===== src/rtl/fetch_unit.sv =====
// -----------------------------------------------------------------------------
// fetch_unit
// Instruction fetch stage sitting directly upstream of the Controller in the
// multi-cycle core. Owns the PC, fetches one instruction word per FETCH/ISSUE
// round over a req/ack handshake, holds it in the instruction register, and
// computes the next PC from the Controller's PC-source selects.
//
// Ports:
//   clk, rst            rising-edge clock, asynchronous active-high reset
//   imem_req/imem_addr  fetch request (FETCH state) and address (always pc)
//   imem_ack/imem_rdata memory response; accepted only in FETCH
//   stall               hold the current instruction in ISSUE
//   sel_PCSrc_*         Controller PC-source selects (expected one-hot)
//   branch_taken        branch condition, qualifies sel_PCSrc_offset
//   jump_offset         signed branch offset relative to pc+1
//   jump_target         absolute jump target
//   instr/opcode        instruction register and its top 6 bits
//   instr_valid         instr/opcode valid (ISSUE state)
//   pc                  current PC
//   sel_error           one-cycle pulse after an issue with non-one-hot selects
//   instr_count         number of issued instructions, wraps at 2^16
// -----------------------------------------------------------------------------
module fetch_unit #(
  parameter int              PC_W     = 12,
  parameter int              INSTR_W  = 19,
  parameter int              OFF_W    = 8,
  parameter logic [PC_W-1:0] RESET_PC = '0
) (
  input  logic               clk,
  input  logic               rst,
  output logic               imem_req,
  output logic [PC_W-1:0]    imem_addr,
  input  logic               imem_ack,
  input  logic [INSTR_W-1:0] imem_rdata,
  input  logic               stall,
  input  logic               sel_PCSrc_plus1,
  input  logic               sel_PCSrc_offset,
  input  logic               sel_PCSrc_const,
  input  logic               branch_taken,
  input  logic [OFF_W-1:0]   jump_offset,
  input  logic [PC_W-1:0]    jump_target,
  output logic [INSTR_W-1:0] instr,
  output logic [5:0]         opcode,
  output logic               instr_valid,
  output logic [PC_W-1:0]    pc,
  output logic               sel_error,
  output logic [15:0]        instr_count
);

  typedef enum logic [1:0] {
    ST_IDLE  = 2'd0,
    ST_FETCH = 2'd1,
    ST_ISSUE = 2'd2
  } state_t;

  localparam logic [PC_W-1:0] PC_ONE = PC_W'(1);

  state_t               state_r;
  state_t               state_next_s;
  logic [PC_W-1:0]      pc_r;
  logic [PC_W-1:0]      pc_next_s;
  logic [PC_W-1:0]      pc_plus1_s;
  logic [PC_W-1:0]      off_ext_s;
  logic [INSTR_W-1:0]   instr_r;
  logic [15:0]          instr_count_r;
  logic                 sel_error_r;
  logic [1:0]           sel_cnt_s;
  logic                 issue_fire_s;

  // State register
  always_ff @(posedge clk or posedge rst) begin
    if (rst) begin
      state_r <= ST_IDLE;
    end else begin
      state_r <= state_next_s;
    end
  end

  // Next-state logic; imem_ack outside FETCH has no effect
  always_comb begin
    state_next_s = ST_IDLE;
    case (state_r)
      ST_IDLE:  state_next_s = ST_FETCH;
      ST_FETCH: begin
        if (imem_ack) begin
          state_next_s = ST_ISSUE;
        end else begin
          state_next_s = ST_FETCH;
        end
      end
      ST_ISSUE: begin
        if (stall) begin
          state_next_s = ST_ISSUE;
        end else begin
          state_next_s = ST_FETCH;
        end
      end
      default:  state_next_s = ST_IDLE;
    endcase
  end

  // Output decode from registered state
  always_comb begin
    imem_req    = 1'b0;
    instr_valid = 1'b0;
    case (state_r)
      ST_FETCH: imem_req    = 1'b1;
      ST_ISSUE: instr_valid = 1'b1;
      default: begin
        imem_req    = 1'b0;
        instr_valid = 1'b0;
      end
    endcase
  end

  // Next-PC select: const beats taken offset beats the pc+1 fall-through.
  // The offset is relative to pc+1 and all arithmetic wraps at 2^PC_W.
  always_comb begin
    off_ext_s    = {{(PC_W-OFF_W){jump_offset[OFF_W-1]}}, jump_offset};
    pc_plus1_s   = pc_r + PC_ONE;
    sel_cnt_s    = {1'b0, sel_PCSrc_plus1} + {1'b0, sel_PCSrc_offset} + {1'b0, sel_PCSrc_const};
    issue_fire_s = (state_r == ST_ISSUE) && !stall;
    if (sel_PCSrc_const) begin
      pc_next_s = jump_target;
    end else if (sel_PCSrc_offset && branch_taken) begin
      pc_next_s = pc_plus1_s + off_ext_s;
    end else begin
      pc_next_s = pc_plus1_s;
    end
  end

  // Datapath registers: instruction capture, PC update, issue count, select check
  always_ff @(posedge clk or posedge rst) begin
    if (rst) begin
      pc_r          <= RESET_PC;
      instr_r       <= '0;
      instr_count_r <= 16'd0;
      sel_error_r   <= 1'b0;
    end else begin
      sel_error_r <= 1'b0;
      if ((state_r == ST_FETCH) && imem_ack) begin
        instr_r <= imem_rdata;
      end
      if (issue_fire_s) begin
        pc_r          <= pc_next_s;
        instr_count_r <= instr_count_r + 16'd1;
        sel_error_r   <= (sel_cnt_s != 2'd1);
      end
    end
  end

  assign imem_addr   = pc_r;
  assign pc          = pc_r;
  assign instr       = instr_r;
  assign opcode      = instr_r[INSTR_W-1:INSTR_W-6];
  assign sel_error   = sel_error_r;
  assign instr_count = instr_count_r;

endmodule


===== config.mk =====
export PLATFORM = ihp-sg13g2
export DESIGN_NAME = fetch_unit
export DESIGN_NICKNAME = d
export VERILOG_FILES = /design/src/rtl/fetch_unit.sv
export SDC_FILE = /design/constraint.sdc
export NUM_CORES = 1
export LEC_CHECK = 0
export ABC_AREA = 0
export BUFFER_PORTS_ARGS = -buffer_cell sg13g2_buf_4
export CAP_MARGIN = 40
export CORE_UTILIZATION = 45
export DETAILED_ROUTE_END_ITERATION = 6
export PLACE_DENSITY = 0.69
export SLEW_MARGIN = 30
export SYNTH_ARGS = -nofsm -noshare
export SYNTH_HDL_FRONTEND = slang
export SYNTH_SLANG_ARGS = --single-unit

===== constraint.sdc =====
create_clock -name clk -period 3.7 [get_ports clk]
set_input_delay 0.37 -clock clk [delete_from_list [all_inputs] [get_ports clk]]
set_output_delay 0.37 -clock clk [all_outputs]
set_load 0.05 [all_outputs]

==> results of run 1 <==
-- power breakdown --
group          total [W]  internal, W  switching [W]
clock network   0.000214    0.0000946       0.000120
registers        0.00107     0.000967       0.000103
logic            0.00120     0.000470       0.000731
-- sequential cells by signal, summed over array words and instances, names as in the netlist --
| name | count |
|---|---|
| imem_addr | 12 |
| instr_count | 16 |
| state_r | 2 |
| sel_error | 1 |
| instr | 19 |
-- layout by cell type, fill, tap and decap left out, types with 2 or more instances in the layout --
cell,instances
or2_2,2
a21oi_1,18
nand3b_1,4
nor4_1,5
nand4_1,6
a21oi_2,2
nor4_2,2
nand3_1,22
xor2_1,5
buf_4,123
nor2_1,25
xnor2_1,15
and4_2,2
inv_1,23
or3_1,2
a221oi_1,7
buf_1,30
a22oi_1,12
dfrbpq_1,50
o21ai_1,23
nand2b_1,4
and3_1,4
and4_1,2
mux2_1,23
and2_1,8
a21o_1,6
nand2_1,31
or2_1,3
nor3_1,4
-- how the worst max path moves through the flow --
stage | endpoint | slack [ns] | from
detailed placement | imem_addr[11] | 1.37 | jump_offset[1]
finish | imem_addr[11] | 1.50 | imem_addr[2]
global placement | imem_addr[11] | 1.45 | jump_offset[1]
CTS | imem_addr[11] | 1.54 | imem_addr[2]
global route | imem_addr[11] | 1.31 | imem_addr[2]
floorplan | imem_addr[11] | 1.71 | imem_addr[1]
-- stage by stage --
| step | instances | utilization | total power, W |
|---|---|---|---|
| after floorplan | 342 | - | 0.001885 |
| after global placement | 452 | 0.6050 | 0.002275 |
| after detailed placement | 452 | 0.6050 | 0.002284 |
| after CTS | 467 | 0.6190 | 0.002501 |
| after global routing | 467 | 0.6190 | 0.002605 |
| final | 467 | 0.6190 | 0.002486 |
-- final cells by class --
cell class / count / area (µm²) / share of cell area
inverters: 17 / 92.53 / 0.01285
repair buffers: 144 / 1872 / 0.2600
multi-input cells: 241 / 2624 / 0.3643
clock inverters: 6 / 32.66 / 0.004535
clock buffers: 9 / 130.6 / 0.01814
flip-flops and latches: 50 / 2449 / 0.3401
-- kinds of logic (layout without fill, tap and decap cells) --
family                 Yosys count  after routing  share of synthesized area
multiplexers                    23             23                    0.07601
flip-flops                      50             50                     0.4462
buffers and inverters           51            176                    0.07601
AO/OA/AOI/OAI                   68             68                     0.1291
XOR/XNOR                        20             20                    0.05288
AND/OR/NAND/NOR                130            130                     0.2198
-- worst max-delay path, cell delays in order (launching register included) --
cell and delay (ns):
dfrbpq_1 0.25, buf_1 0.17, nor2_1 0.06, a22oi_1 0.18, buf_1 0.17, a22oi_1 0.12, nor4_2 0.22, nand2b_2 0.16
nand3_1 0.18, a221oi_1 0.26, mux2_1 0.16, mux2_1 0.15
-- metal layers --
metal   GRT usage  up-vias  part of all wire
Metal4          0        0             0.015
Metal2     0.1975     1277              0.51
Metal3     0.1291       60              0.48
Metal1          -     1472                 -
Metal5          0        -                 0
==> impl_metrics.ini, run 1 <==
[timing]
fin_tns_setup_ns = 0
fmax_mhz = 453.8
worst_hold_slack_ns = 0.2889
fin_crit_ns = 2.203
tightest_slew_ns = 0.3126
rsz0062_at_grt = no
fin_worst_skew_ns = 0.005430
min_period_over_period = 0.5955
relSlewSlack = 0.8753
worst_slack_ns = 1.497
drv_fanout = 0
setup_violations = 0
hold_viol = 0
slew_viol_final = 0

[placed_design]
pre_cts_ws_ns = 1.374
placed_cell_area_mm2 = 0.007038
hpwl_um = 9934
io_buffers = 114
gp_congestion = 0.5739

[setup_path]
worst_ep_required_time_ns = 3.82
r2r-end = imem_addr[11]
r2r-start = imem_addr[2]
cp-end-kind = flip-flop
cp-start-kind = flip-flop
crit_type = reg2reg
cp.arrival_ns = 2.33
critPathMaxFanout = 6
r2r_setup_slack_ns = 1.50
reg2reg_depth = 11

[logic_synthesis]
synth_area_mm2 = 0.005490
syn_inst = 342
synth-seq-cells = 50
ys_warn_count = 1
syn_nets = 389
synthTopCellsByCount = 50 x dfrbpq_1, 31 x nand2_1, 25 x buf_1, 25 x nor2_1
synth.most_common_cell = dfrbpq_1
synth_flop_cell = dfrbpq_1
yosysTopAreaCellShare = 0.4462
synth.largest_area_cell = dfrbpq_1
avgSynthCellArea_um2 = 16.05
ys_types = 35
synthTopCellsByArea = dfrbpq_1 45%, mux2_1 7.6%, nand2_1 4.1%, xnor2_1 4.0%, o21ai_1 3.8%
seq_area_frac_synth = 0.4462

[clock_network]
postCtsSetupRepairBufs = 0
holdBufCountCts = 0
clk_pin_slew_ns = 0.05
numCtsBuffers = 9
clkSinkCount = 50
cts-root-buf = buf_4
insertion_delay_ns = 0.23
cts_tree = done
cts_buffer_depth = 2
htree_levels = 3
cts_resized = 0

[cells_and_area]
layout.nets = 510
final_design_area_no_fill_mm2 = 0.007201
antenna_cells = 0
drive_above_1_share = 0.2848
fillers = 605
area_growth_pct = 31.16

[routing]
detail_route.wl_per_cell_um = 25.80
routed_wl_um = 12050
first_iter_violations = 111
dr_wl_metal4_um = 185
wl_metal3_um = 5747
drc = 0
ant_nets = 0
wl_metal2_um = 6115
vias = 2809
drt_first_pass_iters = 4
viasPerCell = 6.015

[pwr]
power_per_cell_area_mw_per_mm2 = 345.2
peakVddDrop_uv = 12940
leakagePower_nw = 331.6

[grt]
antenna_found_initial = 0
grt_pass1_vias = 2849
overflow = 0
grt_pass1_wl_um = 19260
grt_max_degree = 9
track_usage = 0.07960

[worst_hold_path]
min_to = instr_count[15]
holdCritStartpoint = instr_count[15]
worstHoldPathType = reg2reg
min_delay_path_depth = 1

[floorplanning]
core-area_mm2 = 0.01163
die_w_um = 145.5
start_util = 0.4719
io_pins = 115
die_h_um = 145.5
tapCellCount = 0
die_area_mm2 = 0.02116
row_count = 28

[run]
cap_violations = 0

[status]
status = completed
Note: power is estimated with default switching activity, not from simulation.
==> run 2, diff against run 1 <==
- PLACE_DENSITY: 0.69 -> 0.72
- clock period: 3.7 -> 1.8 ns (I/O delays scaled with it)
==> run 2 against run 1 <==
  * Critical path type unchanged
  * Sequential share of layout area shrank 1.2 points
  * Via count grew 4.6%
  * Wire length grew 5.9%
  * Combinational power grew 110%
  * Flip-flop and latch count is the same
  * Clock power grew 110%
  * Cell area grew 4.1%
  * Non-clock buffer count grew 37
  * Clock skew grew 0.0017 ns
  * Fmax grew 23%
  * Die area is the same
  * Cell count grew 7.9%
==> impl_metrics.ini, run 2 (synthesis results as in run 1) <==
[status]
status = completed

[cells_and_area]
finalNonFillerCells = 504
final_cell_mix = 123 x buf_4, 64 x buf_1, 45 x dfrbpq_1
final_common_cell = buf_4
drive_above_1_share = 0.2837
layout.nets = 547
fillers = 597
antenna_cells = 0
area_growth_pct = 36.58
largest_register_ffs = 19

[setup_path]
r2r_setup_slack_ns = 0.008
worst_ep_required_time_ns = 1.92
critical_path.cell_chain = buf_1 > and4_2 > or3_1 > a22oi_1 > or4_1 > a22oi_1 > nand4_1 > a221oi_1 > mux2_1 > mux2_1
slowest_stage = or4_1
crit_type = reg2reg
max_stage_delay_ns = 0.26
cp.arrival_ns = 1.91
critPathMaxFanout = 5
cp-end-kind = flip-flop
cp-start-kind = flip-flop

[floorplanning]
core-area_mm2 = 0.01163
die_area_mm2 = 0.02116
die_h_um = 145.5
io_pins = 115
tapCellCount = 0
die_w_um = 145.5
start_util = 0.4719
row_count = 28

[timing]
slew_viol_final = 0
relSlewSlack = 0.9020
rsz0062_at_grt = yes
fin_crit_ns = 1.792
drv_fanout = 0
worst_slack_ns = 0.008118
fmax_mhz = 558.1
min_period_over_period = 0.9955
fin_tns_setup_ns = 0
tightest_slew_ns = 0.2456
hold_viol = 0
fin_worst_skew_ns = 0.007134
setup_violations = 0

[placed_design]
gp_congestion = 0.5442
io_buffers = 114
hpwl_um = 10480
place_inst = 475
pre_cts_ws_ns = -0.04218

[pwr]
leakagePower_nw = 312.0
power_per_cell_area_mw_per_mm2 = 696.7
peakVddDrop_uv = 16420
power_w = 0.005224

[clock_network]
insertion_delay_ns = 0.23
cts_tree = done
numCtsBuffers = 9
clk_pin_slew_ns = 0.05
cts_buffer_depth = 2
htree_levels = 3
cts-root-buf = buf_4
clkSinkCount = 50

[routing]
wl_metal2_um = 7042
ant_nets = 0
top_layer = Metal4
dr_wl_metal4_um = 248
drc = 0
drt_first_pass_iters = 4
first_iter_violations = 174
wl_metal3_um = 5470
vias = 2938
detail_route.wl_per_cell_um = 25.32
routed_wl_um = 12760
viasPerCell = 5.829

[grt]
antenna_found_initial = 0
grt_pass1_wl_um = 19860
grt_pass1_vias = 2940
grt_max_degree = 9
overflow = 0
track_usage = 0.08087

[worst_hold_path]
worstHoldPathType = in2reg

[run]
cap_violations = 0
-- run 2: repair_timing --
item / in CTS / in global routing
hold buffers: 0 / 0
pin swaps: 7 / 15
setup endpoints to repair: 1 / 7
setup buffers: 6 / 8
resized for setup: 0 / 3
-- run 2: layout make-up --
| cell class | count | area, µm² | share of cell area |
|---|---|---|---|
| Multi-Input combinational cell | 241 | 2638 | 0.3518 |
| Sequential cell | 50 | 2459 | 0.3278 |
| Timing Repair Buffer | 181 | 2146 | 0.2862 |
| Clock buffer | 9 | 130.6 | 0.01742 |
| Inverter | 17 | 92.53 | 0.01234 |
| Clock inverter | 6 | 32.66 | 0.004355 |
-- run 2: worst max-delay path, delay by kind of cell (launching register included) --
family                 cells  cell delay [ns]
AO/OA/AOI/OAI              3             0.42
buffers and inverters      1             0.08
AND/OR/NAND/NOR            4             0.67
flip-flops                 1             0.21
multiplexers               2             0.31
-- run 2: routing by layer --
metal / GRT usage / vias up
Metal5: 0 / -
Metal4: 0 / 0
Metal3: 0.1263 / 48
Metal2: 0.2071 / 1341
Metal1: - / 1549
-- run 2: report_power, final --
group,internal [W],switching [W]
sequential,0.00200,0.000223
clock,0.000195,0.000244
combinational,0.00103,0.00153
total,0.00322,0.00200
-- run 2: worst paths after layout --
| check | startpoint | to | cells past startpoint |
|---|---|---|---|
| worst max-delay path | imem_addr[0] | imem_addr[11] | 10 |
| worst min-delay path | stall | state_r[0] | 2 |
| worst max register to register | imem_addr[0] | imem_addr[11] | 10 |
| worst min register to register | state_r[0] | state_r[0] | 1 |
| max in group asynchronous | rst | imem_addr[9] | 4 |
| min in group asynchronous | rst | instr[12] | 2 |
-- run 2: stage by stage --
step                hold WS, ns  utilization  instance area (µm²)
CTS                      0.1124       0.6382                 7425
floorplan                0.2505            -                 5499
global route             0.1036       0.6446                 7499
global placement         0.2676       0.6204                 7218
detailed placement       0.2687       0.6204                 7218
finish                   0.1244       0.6446                 7499
==> run 3, diff against run 2 <==
- REMOVE_ABC_BUFFERS: default -> 1
==> run 3 against run 2 <==
  * The run now ends with negative setup slack unresolved
  * Clock power rose by 1%
  * First-iteration DRC count up 4.0%
  * Cell area increased by 0.85%
  * Clock-buffer cell count unchanged
  * Die area did not move
==> impl_metrics.ini, run 3 (synthesis results as in run 1) <==
[status]
status = finished with violations
failed_checks = negative setup slack

[clock_network]
insertion_delay_ns = 0.23
cts_buffer_depth = 2
holdBufCountCts = 0
clk_pin_slew_ns = 0.05
cts_tree = done
numCtsBuffers = 9
htree_levels = 3
cts-root-buf = buf_4
clkSinkCount = 50

[placed_design]
gp_congestion = 0.5728
place_inst = 480
io_buffers = 114
hpwl_um = 10440

[grt]
track_usage = 0.08177
overflow = 0
grt_pass1_vias = 2985
grt_max_degree = 9
grt_pass1_wl_um = 19900
antenna_found_initial = 0

[floorplanning]
io_pins = 115
tapCellCount = 0
die_w_um = 145.5
core-area_mm2 = 0.01163
die_area_mm2 = 0.02116
die_h_um = 145.5
row_count = 28
start_util = 0.4719

[timing]
tightest_slew_ns = 0.2658
min_period_over_period = 1.009
fin_crit_ns = 1.816
fmax_mhz = 550.7
rsz0062_at_grt = yes
relSlewSlack = 0.8940
setup_violations = 2
worst_slack_ns = -0.01599
hold_viol = 0
drv_fanout = 0
slew_viol_final = 0
fin_tns_setup_ns = -0.02572
fin_worst_skew_ns = 0.008798

[cells_and_area]
largest_register_ffs = 19
antenna_cells = 0
layout.nets = 552
final_common_cell = buf_4
fillers = 577
utilization = 0.6500
finalNonFillerCells = 509
area_growth_pct = 37.74
drive_above_1_share = 0.2888
final_cell_mix = 123 x buf_4, 65 x buf_1, 47 x dfrbpq_1

[setup_path]
crit_type = reg2reg
cp-start-kind = flip-flop
critPathMaxFanout = 4
r2r_setup_slack_ns = -0.02
r2r-start = imem_addr[0]
reg2reg_depth = 13
cp.arrival_ns = 1.93
cp-end-kind = flip-flop
crit_start = imem_addr[0]
r2r-end = imem_addr[10]
worst_ep_required_time_ns = 1.92

[pwr]
clkPwrFrac = 0.084
power_frac_comb = 0.499
power_per_cell_area_mw_per_mm2 = 698.3
switchingPower_w = 0.002016
seq_power_share = 0.417
switching_share = 0.3817
peakVddDrop_uv = 10020
p_int_w = 0.003265
power_w = 0.005281
leakagePower_nw = 312.9

[routing]
first_iter_violations = 181
vias = 2934
detail_route.wl_per_cell_um = 25.27
drc = 0
viasPerCell = 5.764
ant_nets = 0
drt_first_pass_iters = 4
routed_wl_um = 12860

[worst_hold_path]
min_to = state_r[0]
worstHoldPathType = in2reg
min_delay_path_depth = 2
holdCritStartpoint = stall

[run]
cap_violations = 0
run 3: final cells by class:
cell class / count / area, µm² / area share
clock buffer: 9 / 130.6 / 0.01727
sequential: 50 / 2455 / 0.3246
multi-input combinational: 241 / 2647 / 0.3500
clock inverter: 6 / 32.66 / 0.004319
inverter: 17 / 92.53 / 0.01224
timing repair buffer: 186 / 2205 / 0.2915
run 3: metal layers:
metal / vias to the layer above / GRT usage / wire [µm]
Metal1: 1556 / - / -
Metal2: 1320 / 0.1975 / 6534
Metal3: 58 / 0.1367 / 6079
Metal4: 0 / 0 / 248
Metal5: - / 0 / 0
run 3: how the worst max path moves through the flow:
stage	endpoint	cells past startpoint	slack, ns
after floorplan	imem_addr[11]	9	-0.52
after global placement	imem_addr[7]	13	0.01
after detailed placement	imem_addr[7]	13	-0.05
after CTS	imem_addr[7]	12	0.002
after global routing	imem_addr[10]	13	-0.13
final	imem_addr[10]	13	-0.02
run 3: stage by stage:
step	area, µm²	setup slack [ns]	hold slack, ns
5_1_grt	7562	-0.1322	0.1058
3_3_place_gp	7247	0.01114	0.2681
2_1_floorplan	5166	-0.5242	0.2505
3_5_place_dp	7247	-0.04696	0.2674
6_report	7562	-0.01599	0.1232
4_1_cts	7459	0.001715	0.1120
run 3: what timing repair did:
item | CTS | global route
pin swaps | 6 | 23
setup buffers | 6 | 8
resized for setup | 3 | 8
endpoints found under the hold margin | 0 | 0
setup endpoints to repair | 2 | 7
run 3: power groups by stage:
stage	clock, W	sequential (W)	combinational [W]
final	0.000445	0.00220	0.00263
after global routing	0.000501	0.00224	0.00278
after CTS	0.000460	0.00220	0.00258
after floorplan	0	0.00304	0.000698
after global placement	0	0.00220	0.00252
after detailed placement	0	0.00222	0.00254
run 3: critical path: stages (launching register included):
cell	delay (ns)
dfrbpq_2	0.21
buf_2	0.09
and4_2	0.20
or3_1	0.09
a22oi_1	0.07
buf_1	0.09
nor4_2	0.17
nand2b_2	0.14
nand3_1	0.11
buf_2	0.10
buf_1	0.06
and4_2	0.10
or4_2	0.22
nand4_1	0.05
